==> config.mk <==
export PLATFORM = asap7
export DESIGN_NAME = mybusmatrix5x7_arb_rr
export DESIGN_NICKNAME = d
export VERILOG_FILES = /design/src/rtl/mybusmatrix5x7_arb_rr.sv
export SDC_FILE = /design/constraint.sdc
export NUM_CORES = 1
export LEC_CHECK = 0
export BUFFER_PORTS_ARGS = -buffer_cell BUFx2_ASAP7_75t_R
export CORE_ASPECT_RATIO = 1.4
export CORE_MARGIN = 1
export CORE_UTILIZATION = 50
export CORNER = BC
export DETAILED_ROUTE_END_ITERATION = 7
export GPL_ROUTABILITY_DRIVEN = 0
export PLACE_DENSITY = 0.71
export SLEW_MARGIN = 20
export SYNTH_ARGS = -nofsm -noshare
export SYNTH_HDL_FRONTEND = slang
export SYNTH_SLANG_ARGS = --single-unit
==> constraint.sdc <==
# times in ps, capacitances in fF
create_clock -name HCLK -period 690 [get_ports HCLK]
set_input_delay 207 -clock HCLK [delete_from_list [all_inputs] [get_ports HCLK]]
set_output_delay 207 -clock HCLK [all_outputs]
set_load 0.5 [all_outputs]
==> src/rtl/mybusmatrix5x7_arb_rr.sv <==
// Round-robin slave-port arbiter for the 5x7 AHB bus matrix; grant is frozen
// across fixed bursts, locked sequences and undefined INCR bursts up to a beat limit.
//   state | meaning
//   NONE  | {no_port,arb_hold}=10, no input port selected
//   OWNED | {no_port,arb_hold}=00, port selected, open to arbitration
//   HELD  | {no_port,arb_hold}=01, grant frozen by burst, lock or INCR hold
module mybusmatrix5x7_arb_rr #(
  parameter int NUM_PORTS      = 5,
  parameter int INCR_MAX_BEATS = 16
) (
  input  logic                 HCLK,
  input  logic                 HRESETn,
  input  logic [NUM_PORTS-1:0] req_port,
  input  logic                 HREADYM,
  input  logic                 HSELM,
  input  logic [1:0]           HTRANSM,
  input  logic [2:0]           HBURSTM,
  input  logic                 HMASTLOCKM,
  output logic [2:0]           addr_in_port,
  output logic                 no_port,
  output logic                 arb_hold
);

  typedef enum logic [1:0] {
    ST_OWNED = 2'b00,
    ST_HELD  = 2'b01,
    ST_NONE  = 2'b10
  } state_t;

  localparam logic [1:0] TR_IDLE   = 2'b00;
  localparam logic [1:0] TR_BUSY   = 2'b01;
  localparam logic [1:0] TR_NONSEQ = 2'b10;
  localparam logic [1:0] TR_SEQ    = 2'b11;
  localparam logic [4:0] INCR_LIMIT = 5'(INCR_MAX_BEATS);

  state_t     state;
  logic [2:0] addr_q;
  logic [2:0] last_grant;
  logic [4:0] beat_cnt;
  logic [4:0] incr_cnt;
  logic       incr_act;

  logic [4:0] rem;
  logic [4:0] incr_cnt_next;
  logic       incr_act_next;
  logic       hold_next;
  logic [7:0] req_ext;
  logic [3:0] scan_idx;
  logic [2:0] grant_pick;
  logic       req_found;

  assign req_ext = 8'(req_port);

  always_comb begin
    rem           = '0;
    incr_act_next = incr_act;
    incr_cnt_next = incr_cnt;
    if (!HSELM) begin
      incr_act_next = 1'b0;
    end else begin
      case (HTRANSM)
        TR_NONSEQ: begin
          case (HBURSTM[2:1])
            2'b01:   rem = 5'd3;
            2'b10:   rem = 5'd7;
            2'b11:   rem = 5'd15;
            default: rem = 5'd0;
          endcase
          if (HBURSTM == 3'b001) begin
            incr_act_next = 1'b1;
            incr_cnt_next = 5'd1;
          end else begin
            incr_act_next = 1'b0;
          end
        end
        TR_SEQ: begin
          if (beat_cnt != 5'd0) rem = beat_cnt - 5'd1;
          if (incr_act && incr_cnt != 5'd31) incr_cnt_next = incr_cnt + 5'd1;
        end
        TR_BUSY: rem = beat_cnt;
        default: incr_act_next = 1'b0;
      endcase
    end
    hold_next = HMASTLOCKM | (rem != 5'd0) | (incr_act_next & (incr_cnt_next < INCR_LIMIT));
  end

  // Circular scan starting one past the last winner
  always_comb begin
    req_found  = 1'b0;
    grant_pick = last_grant;
    scan_idx   = '0;
    for (int k = 1; k <= NUM_PORTS; k++) begin
      scan_idx = {1'b0, last_grant} + 4'(k);
      if (scan_idx >= 4'(NUM_PORTS)) scan_idx = scan_idx - 4'(NUM_PORTS);
      if (!req_found && req_ext[scan_idx[2:0]]) begin
        req_found  = 1'b1;
        grant_pick = scan_idx[2:0];
      end
    end
  end

  always_ff @(posedge HCLK or negedge HRESETn) begin
    if (!HRESETn) begin
      state      <= ST_NONE;
      addr_q     <= '0;
      last_grant <= 3'(NUM_PORTS - 1);
      beat_cnt   <= '0;
      incr_cnt   <= '0;
      incr_act   <= 1'b0;
    end else if (HREADYM) begin
      beat_cnt <= rem;
      incr_cnt <= incr_cnt_next;
      incr_act <= incr_act_next;
      if (hold_next) begin
        state <= ST_HELD;
      end else if (req_found) begin
        addr_q     <= grant_pick;
        last_grant <= grant_pick;
        state      <= ST_OWNED;
      end else if (HSELM) begin
        state <= ST_OWNED;
      end else begin
        state <= ST_NONE;
      end
    end
  end

  assign addr_in_port = addr_q;
  assign no_port      = state[1];
  assign arb_hold     = state[0];

endmodule

==> reports/results.tsv, run 1 <==
stage	metric	value	unit
floorplanning	FP Rows	31	
power_and_ir_drop	Lkg Pwr	15.4	nW
clock_tree	Worst-Skew Late Latency	34	ps
floorplanning	die width	8.14	µm
sta	Final TNS setup	0	ps
power_and_ir_drop	PwrDens	9870	nW/µm²
layout	Final Util	0.571	
synthesis	count leader, synth	AO21x1	
critical_path	crit start category	input port	
power_and_ir_drop	VDD IR-drop max	1.56	mV
route	remaining antenna violation count after routing	0	
critical_path	worst-path maximum fanout	8	
route	M4 wire len	40	µm
clock_tree	clock sinks	17	
critical_path	cell family with most CP delay	compound AO/OA/AOI/OAI gates	
route	DR top layer	M5	
synthesis	Yosys cell types	41	
status	outcome	completed	
layout	Area Overhead vs Synth	10.6	%
hold_path	Hold Path Origin	state[0]	
critical_path	CP arrival	422	ps
synthesis	Mapped Cells	210	
route	via count	2083	
sta	Max-slew headroom	0.581	
hold_path	Hold Path Sink	state[0]	
floorplanning	Core Box Area	51.1	µm²
layout	Design Area, Final	29.2	µm²
clock_tree	CTS HTree Levels	1	
critical_path	CP Class	in2reg	
route	initial DRC count	32	
grt	vias in the first global route	1922	
place	Post-DP HPWL	405	µm
place	placed cells	292	
critical_path	RR Endpoint	addr_in_port[0]	
grt	largest net degree at the start of global routing	23	
synthesis	top post-synthesis cells by area	DFFASRHQNx1, AO21x1, AND2x2, AND3x1, NOR2x1	
route	WL M3	292	µm
synthesis	Avg Cell Area, Syn	0.126	µm²
clock_tree	CTS Hold Bufs	0	
critical_path	reg2reg start	last_grant[2]	
clock_tree	CTS Buf Count	3	
place	number of port buffers	19	
route	Via-to-Cell Ratio	7.04	
layout	# diodes	0	
critical_path	most used cell, CP	AO21x1	
synthesis	#FFs+latches synth	17	
critical_path	slowest library cell on the worst path	OR5x2	
floorplanning	initial core utilization	0.516	
clock_tree	CTS tree	built	
critical_path	nature of the critical path endpoint	flop	
critical_path	Max stage delay on crit path	49	ps
sta	min Tclk post-route	391	ps
synthesis	synthesized area	26.4	µm²
sta	Final Setup Violations	0	
hold_path	worst hold stages	1	
clock_tree	cts repair resizes	0	
place	Post-Place Cell Area	28.7	µm²
layout	Non-Filler Instances	296	
route	drt total wl	525	µm
route	M2 WL	178	µm
sta	Final Skew	3.31	ps
clock_tree	clk root buf	BUFx2	
critical_path	buffers and inverters on the worst path	1	
route	Residual DRC	0	
clock_tree	clock slew at reported path FFs	24	ps
sta	fin crit share	0.567	
run	max cap viols	0	
clock_tree	# Post-CTS Setup Buffers	0	
synthesis	cell taking the most area after synthesis	DFFASRHQNx1	
critical_path	FF-to-FF path depth	7	
synthesis	Ys Warns	1	
sta	Final Max Slew Viols	0	
synthesis	top_reg_cell synth	DFFASRHQNx1	
synthesis	ys async rst share	1.00	
route	DR pass1 iterations	4	
critical_path	critical-path cell list	BUFx2 -> AND2x2 -> AO21x1 -> AO221x1 -> AO21x1 -> OR5x2 -> OA211x2 -> AO221x2	
route	WL per Instance	1.77	µm
grt	global-route wire length before repair	857	µm
sta	Hold Fails Final Rpt	0	
synthesis	Commonest cells post-synth	AO21x1, DFFASRHQNx1, INVx1	
floorplanning	chip height	10.6	µm
hold_path	Hold Crit Class	reg2reg	
clock_tree	clk buf depth	2	
sta	fmax	2550	MHz
synthesis	register area share after synthesis	0.244	
layout	layout cell share with drive strength beyond 1	0.342	
critical_path	number of cells on the critical path	8	
floorplanning	io pins	20	
grt	Total GRT Usage	0.0765	
floorplanning	DIE AREA	86.2	µm²
critical_path	Worst Path Required	721	ps
grt	grt total ovfl	0	
layout	Layout Nets	250	
sta	Worst Max-Slew Pin Slew	134	ps
synthesis	Synth top area share	0.244	
sta	unrepaired setup endpoints after global routing	false	
critical_path	R2R Setup Slk	356	ps
==> registers in the layout, summed over array words and instances (netlist names) <==
name and flops:
incr_act 1, incr_cnt 5, addr_in_port 3, state 2, last_grant 1, beat_cnt 5
==> through the flow <==
stage	power, mW	hold slack, ps	setup WS [ps]
finish	0.288	40.4	299
global route	0.297	41.6	296
CTS	0.287	40.2	301
detailed placement	0.259	40.3	264
global placement	0.259	39.9	265
floorplan	0.256	38.5	275
==> kinds of logic (layout without fill, tap and decap cells) <==
| logic type | after synthesis | count (layout) | share of synthesized area |
|---|---|---|---|
| compound gates | 79 | 79 | 0.373 |
| xor+xnor | 5 | 5 | 0.0304 |
| buf+inv | 33 | 41 | 0.0912 |
| flops | 17 | 17 | 0.244 |
| other cells | 1 | 17 | 0.00166 |
| simple gates | 75 | 75 | 0.259 |
==> area by class of cell <==
class	instances	area, µm²
clock buffer	4	0.452
timing repair buffer	19	1.39
fill	307	21.9
tap	62	1.81
tie	17	0.744
inverter	18	0.860
multi-input combinational	159	17.5
sequential	17	6.44
==> power breakdown <==
part	switching (mW)	internal (mW)	leakage, nW
combinational	0.0979	0.0994	13.1
sequential	0.0230	0.0394	1.92
clock	0.0125	0.0157	0.359
==> how the worst max path moves through the flow <==
stage,slack [ps],endpoint,start
finish,299,addr_in_port[0],req_port[2]
global route,296,addr_in_port[0],req_port[2]
CTS,301,addr_in_port[0],req_port[2]
detailed placement,264,last_grant[2],HTRANSM[0]
global placement,265,addr_in_port[2],HTRANSM[0]
floorplan,275,addr_in_port[2],HTRANSM[0]
==> routing by layer <==
layer | global-route usage | up-vias
M3 | 0.176 | 121
M1 | - | 805
M7 | 0 | -
M2 | 0.152 | 1142
M5 | 0.0225 | 0
M6 | 0 | 0
M4 | 0.0177 | 15
==> cell usage in the layout (no fill, tap or decap), types with 2 or more instances in the layout <==
cell and n:
OR4x1 6, AND4x1 5, OAI22x1 2, OR2x2 6, OA21x2 9, OA211x2 7
OA31x2 2, AO22x2 2, AO32x1 4, INVx1 15, INVx2 2, XNOR2x2 5
OR3x1 6, AO221x1 5, DFFASRHQNx1 17, OA221x2 2, AO21x1 22, BUFx2 22
OAI21x1 7, NOR2x1 11, AOI21x1 7, AOI211x1 2, AO31x2 3, AND3x1 13
AND2x2 14, TIEHIx1 17, NAND2x1 10
No activity file was read; power rests on OpenSTA's default activity.
==> inputs of run 2 (changes only) <==
Clock period 690 ps to 395 ps, I/O delays scaled along.
==> reports/results.tsv, run 2 (same netlist as run 1, synthesis figures left out) <==
stage	metric	value	unit	change
grt	global-route wire length before repair	842	µm	was 857 µm
route	M2 WL	175	µm	was 178 µm
floorplanning	io pins	20		unchanged
grt	largest net degree at the start of global routing	21		was 23
clock_tree	clk root buf	BUFx2		unchanged
clock_tree	CTS Buf Count	3		unchanged
layout	Design Area, Final	29.3	µm²	was 29.2 µm²
clock_tree	CTS tree	built		unchanged
place	Post-Place Cell Area	29.0	µm²	was 28.7 µm²
critical_path	CP Launch Point	req_port[2]		unchanged
sta	Hold Fails Final Rpt	0		unchanged
floorplanning	Core Box Area	51.1	µm²	unchanged
sta	unrepaired setup endpoints after global routing	false		unchanged
sta	fmax	3280	MHz	
power_and_ir_drop	Pwr Total	489	µW	was 288 µW
layout	most common cell after layout, fill and taps aside	BUFx2		
clock_tree	# Post-CTS Setup Buffers	0		unchanged
hold_path	Hold Crit Class	reg2reg		unchanged
sta	min Tclk post-route	304	ps	
route	Via-to-Cell Ratio	6.87		was 7.04
route	WL M3	287	µm	was 292 µm
place	placed cells	295		was 292
sta	Final Setup Violations	0		unchanged
layout	layout cell share with drive strength beyond 1	0.350		was 0.342
place	number of port buffers	19		unchanged
critical_path	critical-path cell list	BUFx2 -> AND2x2 -> AO21x1 -> AO221x1 -> AO21x1 -> OR5x2 -> OA211x2 -> AO221x2		unchanged
critical_path	crit start category	input port		unchanged
grt	grt total ovfl	0		unchanged
power_and_ir_drop	VDD IR-drop max	2.75	mV	was 1.56 mV
clock_tree	CTS HTree Levels	1		unchanged
layout	commonest cells after routing, fill and taps aside	BUFx2, AO21x1, DFFASRHQNx1, TIEHIx1, INVx1		was AO21x1, BUFx2, DFFASRHQNx1, TIEHIx1, INVx1
floorplanning	FP Rows	31		unchanged
route	DR top layer	M5		unchanged
critical_path	most used cell, CP	AO21x1		unchanged
power_and_ir_drop	Lkg Pwr	15.4	nW	about the same
layout	Area Overhead vs Synth	11.0	%	was 10.6%
critical_path	Max stage delay on crit path	49	ps	about the same
critical_path	nature of the critical path endpoint	flop		unchanged
clock_tree	Worst-Skew Late Latency	32	ps	was 34 ps
sta	Max-slew headroom	0.777		was 0.581
sta	fin crit share	0.771		
critical_path	reg2reg start	addr_in_port[0]		was last_grant[2]
sta	Final TNS setup	0	ps	unchanged
clock_tree	cts repair resizes	0		unchanged
route	WL per Instance	1.69	µm	was 1.77 µm
clock_tree	clock slew at reported path FFs	22	ps	was 24 ps
critical_path	CP Class	in2reg		unchanged
clock_tree	clk buf depth	2		unchanged
route	initial DRC count	49		was 32
sta	Final WS setup	90.6	ps	was 299 ps
sta	Worst Max-Slew Pin Slew	71.4	ps	was 134 ps
floorplanning	die width	8.14	µm	unchanged
layout	Final Util	0.573		was 0.571
floorplanning	DIE AREA	86.2	µm²	unchanged
layout	Layout Nets	253		was 250
sta	Final Max Slew Viols	0		unchanged
route	M4 wire len	33	µm	was 40 µm
clock_tree	clock sinks	17		unchanged
critical_path	slowest library cell on the worst path	OR5x2		unchanged
clock_tree	CTS Hold Bufs	0		unchanged
route	drt total wl	504	µm	was 525 µm
hold_path	Hold Path Origin	state[0]		unchanged
route	remaining antenna violation count after routing	0		unchanged
place	DP Worst Slack	56.8	ps	was 264 ps
critical_path	CP arrival	333	ps	was 422 ps
run	max cap viols	0		unchanged
critical_path	worst-path maximum fanout	8		unchanged
critical_path	Worst Path Required	424	ps	was 721 ps
sta	Final Skew	2.45	ps	was 3.31 ps
grt	vias in the first global route	1955		was 1922
floorplanning	chip height	10.6	µm	unchanged
layout	Non-Filler Instances	299		was 296
route	via count	2055		was 2083
grt	Total GRT Usage	0.0746		was 0.0765
status	outcome	completed		unchanged
route	Residual DRC	0		unchanged
route	DR pass1 iterations	4		unchanged
layout	# diodes	0		unchanged
layout	fill count	329		was 307
place	Post-DP HPWL	399	µm	was 405 µm
floorplanning	initial core utilization	0.516		unchanged
sta	worst hold slack	41.5	ps	was 40.4 ps
power_and_ir_drop	PwrDens	16700	nW/µm²	was 9870 nW/µm²
[run 2: cell count changes in the layout (fill, tap and decap cells not counted)]
cell    change
BUFx2       +1
BUFx3       +3
BUFx12      -1
[run 2: layer usage]
metal / vias to the layer above / track usage
M3: 94 / 0.177
M2: 1141 / 0.149
M1: 811 / -
M4: 9 / 0.0148
M7: - / 0
M6: 0 / 0
M5: 0 / 0.0160
[run 2: path summary, 6_finish.rpt]
path / end / slack [ps] / depth (start not counted)
setup / recovery: addr_in_port[0] / 91 / 8
hold / removal: state[0] / 42 / 1
setup reg to reg: addr_in_port[0] / 102 / 8
hold reg to reg: state[0] / 42 / 1
max in group asynchronous: last_grant[2] / 274 / 1
min in group asynchronous: beat_cnt[1] / 89 / 1
[run 2: layout make-up]
type / instances / area, µm² / area share
inverter: 18 / 0.860 / 0.0294
multi-input combinational: 159 / 17.5 / 0.597
sequential: 17 / 6.44 / 0.220
timing repair buffer: 22 / 1.65 / 0.0563
tie: 17 / 0.744 / 0.0254
tap: 62 / 1.81 / 0.0618
clock buffer: 4 / 0.292 / 0.00996
[run 2: worst max-delay path, delay by kind of cell]
family / cells / cell delay, ps
AOI/OAI and AO/OA: 5 / 133
and+or+nand+nor: 2 / 66
buffers and inverters: 1 / 14
[run 2: where the power goes]
group | switching, mW | internal, mW
combinational | 0.197 | 0.176
clock | 0.0200 | 0.0135
sequential | 0.0139 | 0.0689
total | 0.230 | 0.258
==> inputs of run 3 (changes only) <==
Settings changed: ABC_AREA set to 1.
Clock period 395 ps to 310 ps, I/O delays scaled along.
==> reports/results.tsv, run 3 <==
stage	metric	value	unit	change
sta	Final WS setup	34.7	ps	was 90.6 ps
critical_path	Setup crit end	addr_in_port[2]		was addr_in_port[0]
synthesis	Commonest cells post-synth	INVx1, NOR2x1, OAI21x1		was AO21x1, DFFASRHQNx1, INVx1
power_and_ir_drop	Clk pwr share	0.051		was 0.069
floorplanning	initial core utilization	0.518		was 0.516
floorplanning	chip height	10.9	µm	was 10.6 µm
status	outcome	completed		unchanged
route	initial DRC count	6		was 49
critical_path	CP Class	reg2reg		was in2reg
critical_path	critical-path cell list	BUFx3 -> INVx11 -> AOI21x1 -> INVx3 -> NAND2x1 -> OAI21x1 -> NAND2x2 -> AOI21x1 -> NAND3x2 -> NOR2x2 -> AOI21x1 -> NAND2x1 -> OAI21x1		was BUFx2 -> AND2x2 -> AO21x1 -> AO221x1 -> AO21x1 -> OR5x2 -> OA211x2 -> AO221x2
layout	# diodes	0		unchanged
power_and_ir_drop	VDD IR-drop max	4.51	mV	was 2.75 mV
grt	Total GRT Usage	0.0726		was 0.0746
floorplanning	DIE AREA	91.1	µm²	was 86.2 µm²
clock_tree	CTS Hold Bufs	0		unchanged
place	number of port buffers	19		unchanged
layout	Area Overhead vs Synth	13.4	%	was 11.0%
layout	Layout Nets	298		was 253
sta	Final Skew	2.60	ps	was 2.45 ps
sta	unrepaired setup endpoints after global routing	false		unchanged
clock_tree	clock slew at reported path FFs	21	ps	was 22 ps
synthesis	top_reg_cell synth	DFFASRHQNx1		unchanged
power_and_ir_drop	NetSw	486	µW	was 230 µW
floorplanning	Core Box Area	54.6	µm²	was 51.1 µm²
power_and_ir_drop	Int Pwr	340	µW	was 258 µW
layout	Non-Filler Instances	346		was 299
route	drt total wl	492	µm	was 504 µm
sta	Worst Max-Slew Pin Slew	59.8	ps	was 71.4 ps
sta	min Tclk post-route	275	ps	
critical_path	Max stage delay on crit path	41	ps	was 49 ps
clock_tree	CTS tree	built		unchanged
floorplanning	die width	8.36	µm	was 8.14 µm
clock_tree	clock sinks	17		unchanged
floorplanning	FP Rows	32		was 31
critical_path	FF-to-FF path depth	13		was 8
synthesis	Ys Warns	1		unchanged
synthesis	Yosys cell types	31		was 41
power_and_ir_drop	Combinational Power Share	0.832		was 0.762
sta	Final Max Slew Viols	0		unchanged
critical_path	R2R Setup Slk	35	ps	was 102 ps
critical_path	CP arrival	295	ps	was 333 ps
layout	most common cell after layout, fill and taps aside	INVx1		was BUFx2
place	DP Worst Slack	27.8	ps	was 56.8 ps
route	DR pass1 iterations	2		was 4
synthesis	ys async rst share	1.00		unchanged
synthesis	cell taking the most area after synthesis	DFFASRHQNx1		unchanged
power_and_ir_drop	PwrDens	25700	nW/µm²	was 16700 nW/µm²
clock_tree	# Post-CTS Setup Buffers	0		unchanged
clock_tree	clk root buf	BUFx2		unchanged
sta	fin crit share	0.888		
synthesis	Avg Cell Area, Syn	0.116	µm²	was 0.126 µm²
synthesis	count leader, synth	INVx1		was AO21x1
critical_path	CP Launch Point	addr_in_port[1]		was req_port[2]
sta	Max-slew headroom	0.813		was 0.777
place	placed cells	342		was 295
power_and_ir_drop	sw frac	0.589		was 0.472
critical_path	RR Endpoint	addr_in_port[2]		was addr_in_port[0]
power_and_ir_drop	Lkg Pwr	16.6	nW	was 15.4 nW
critical_path	Worst Path Required	330	ps	was 424 ps
layout	layout cell share with drive strength beyond 1	0.241		was 0.350
grt	largest net degree at the start of global routing	18		was 21
route	Residual DRC	0		unchanged
critical_path	crit start category	flop		was input port
clock_tree	CTS Buf Count	3		unchanged
sta	Hold Fails Final Rpt	0		unchanged
synthesis	register area share after synthesis	0.228		was 0.244
critical_path	slowest library cell on the worst path	DFFASRHQNx1		was OR5x2
power_and_ir_drop	Pwr Total	825	µW	was 489 µW
synthesis	#FFs+latches synth	17		unchanged
sta	Final TNS setup	0	ps	unchanged
sta	Final Setup Violations	0		unchanged
synthesis	Mapped Cells	243		was 210
sta	worst hold slack	45.5	ps	was 41.5 ps
sta	fmax	3630	MHz	
layout	commonest cells after routing, fill and taps aside	INVx1, NOR2x1, OAI21x1, BUFx2, NAND2x1		was BUFx2, AO21x1, DFFASRHQNx1, TIEHIx1, INVx1
grt	grt total ovfl	0		unchanged
grt	global-route wire length before repair	851	µm	was 842 µm
route	via count	1984		was 2055
clock_tree	cts repair resizes	0		unchanged
critical_path	reg2reg start	addr_in_port[1]		was addr_in_port[0]
run	max cap viols	0		unchanged
floorplanning	io pins	20		unchanged
critical_path	most used cell, CP	AOI21x1		was AO21x1
place	Post-DP HPWL	420	µm	was 399 µm
route	Via-to-Cell Ratio	5.73		was 6.87
hold_path	Hold Crit Class	reg2reg		unchanged
route	WL per Instance	1.42	µm	was 1.69 µm
synthesis	Synth top area share	0.228		was 0.244
synthesis	top post-synthesis cells by area	DFFASRHQNx1, OAI21x1, NOR2x1, AOI21x1, INVx1		was DFFASRHQNx1, AO21x1, AND2x2, AND3x1, NOR2x1
critical_path	nature of the critical path endpoint	flop		unchanged
critical_path	worst-path maximum fanout	9		was 8
grt	vias in the first global route	1968		was 1955
clock_tree	CTS HTree Levels	1		unchanged
power_and_ir_drop	Reg power frac	0.117		was 0.169
clock_tree	clk buf depth	2		unchanged
synthesis	synthesized area	28.3	µm²	was 26.4 µm²
clock_tree	Worst-Skew Late Latency	33	ps	was 32 ps
route	remaining antenna violation count after routing	0		unchanged
run 3: changes by cell type after synthesis, sizes merged, moves of 7 or more:
cell / delta
NAND2: +12
BUF: -7
AOI21: +9
OAI21: +20
INV: +28
NOR2: +21
run 3: worst min-delay path by stage:
stage	startpoint	to	slack (ps)	cells after the start
3_5_place_dp	addr_in_port[2]	addr_in_port[2]	45	3
3_3_place_gp	addr_in_port[2]	addr_in_port[2]	45	3
6_report	addr_in_port[2]	addr_in_port[2]	46	3
5_1_grt	addr_in_port[2]	addr_in_port[2]	48	3
4_1_cts	addr_in_port[2]	addr_in_port[2]	46	3
2_1_floorplan	addr_in_port[2]	addr_in_port[2]	44	3
run 3: cell type report:
cell class	count	area [µm²]
inverters	46	2.30
multi-input cells	171	18.3
repair buffers	27	2.08
tie cells	17	0.744
fillers	341	22.5
clock buffers	4	0.292
well taps	64	1.87
flip-flops and latches	17	6.44
run 3: power groups by stage:
stage | Sequential (mW) | Combinational (mW) | Clock, mW
after detailed placement | 0.0986 | 0.688 | 0
after CTS | 0.0967 | 0.690 | 0.0438
after global routing | 0.0977 | 0.720 | 0.0453
final | 0.0966 | 0.687 | 0.0418
after floorplan | 0.0956 | 0.644 | 0
after global placement | 0.0986 | 0.688 | 0
run 3: per-stage QoR:
stage	util	area (µm²)
after floorplan	-	29.0
after global placement	0.582	31.8
after detailed placement	0.582	31.8
after CTS	0.588	32.1
after global routing	0.588	32.1
final	0.588	32.1
run 3: cells by family after synthesis:
group	after synthesis	synth area share
flip-flops	17	0.228
AND/OR/NAND/NOR	90	0.322
other	1	0.00155
buffers and inverters	54	0.122
XOR/XNOR	7	0.0402
AO/OA/AOI/OAI	74	0.287
run 3: worst max-delay path, delay by kind of cell (launching register included):
| family | cells | cell delay (ps) |
|---|---|---|
| compound gates | 5 | 91 |
| simple gates | 5 | 77 |
| buf+inv | 3 | 49 |
| flops | 1 | 41 |
run 3: per-layer routing:
layer  GRT usage  share of wire  vias up  wire length [µm]
M5        0.0234          0.028        0                14
M3         0.168           0.57       46               281
M6             0              0        0                 0
M4        0.0135          0.039       12                19
M7             0              0        -                 0
M2         0.143           0.36     1089               177
M1             -              -      837                 -
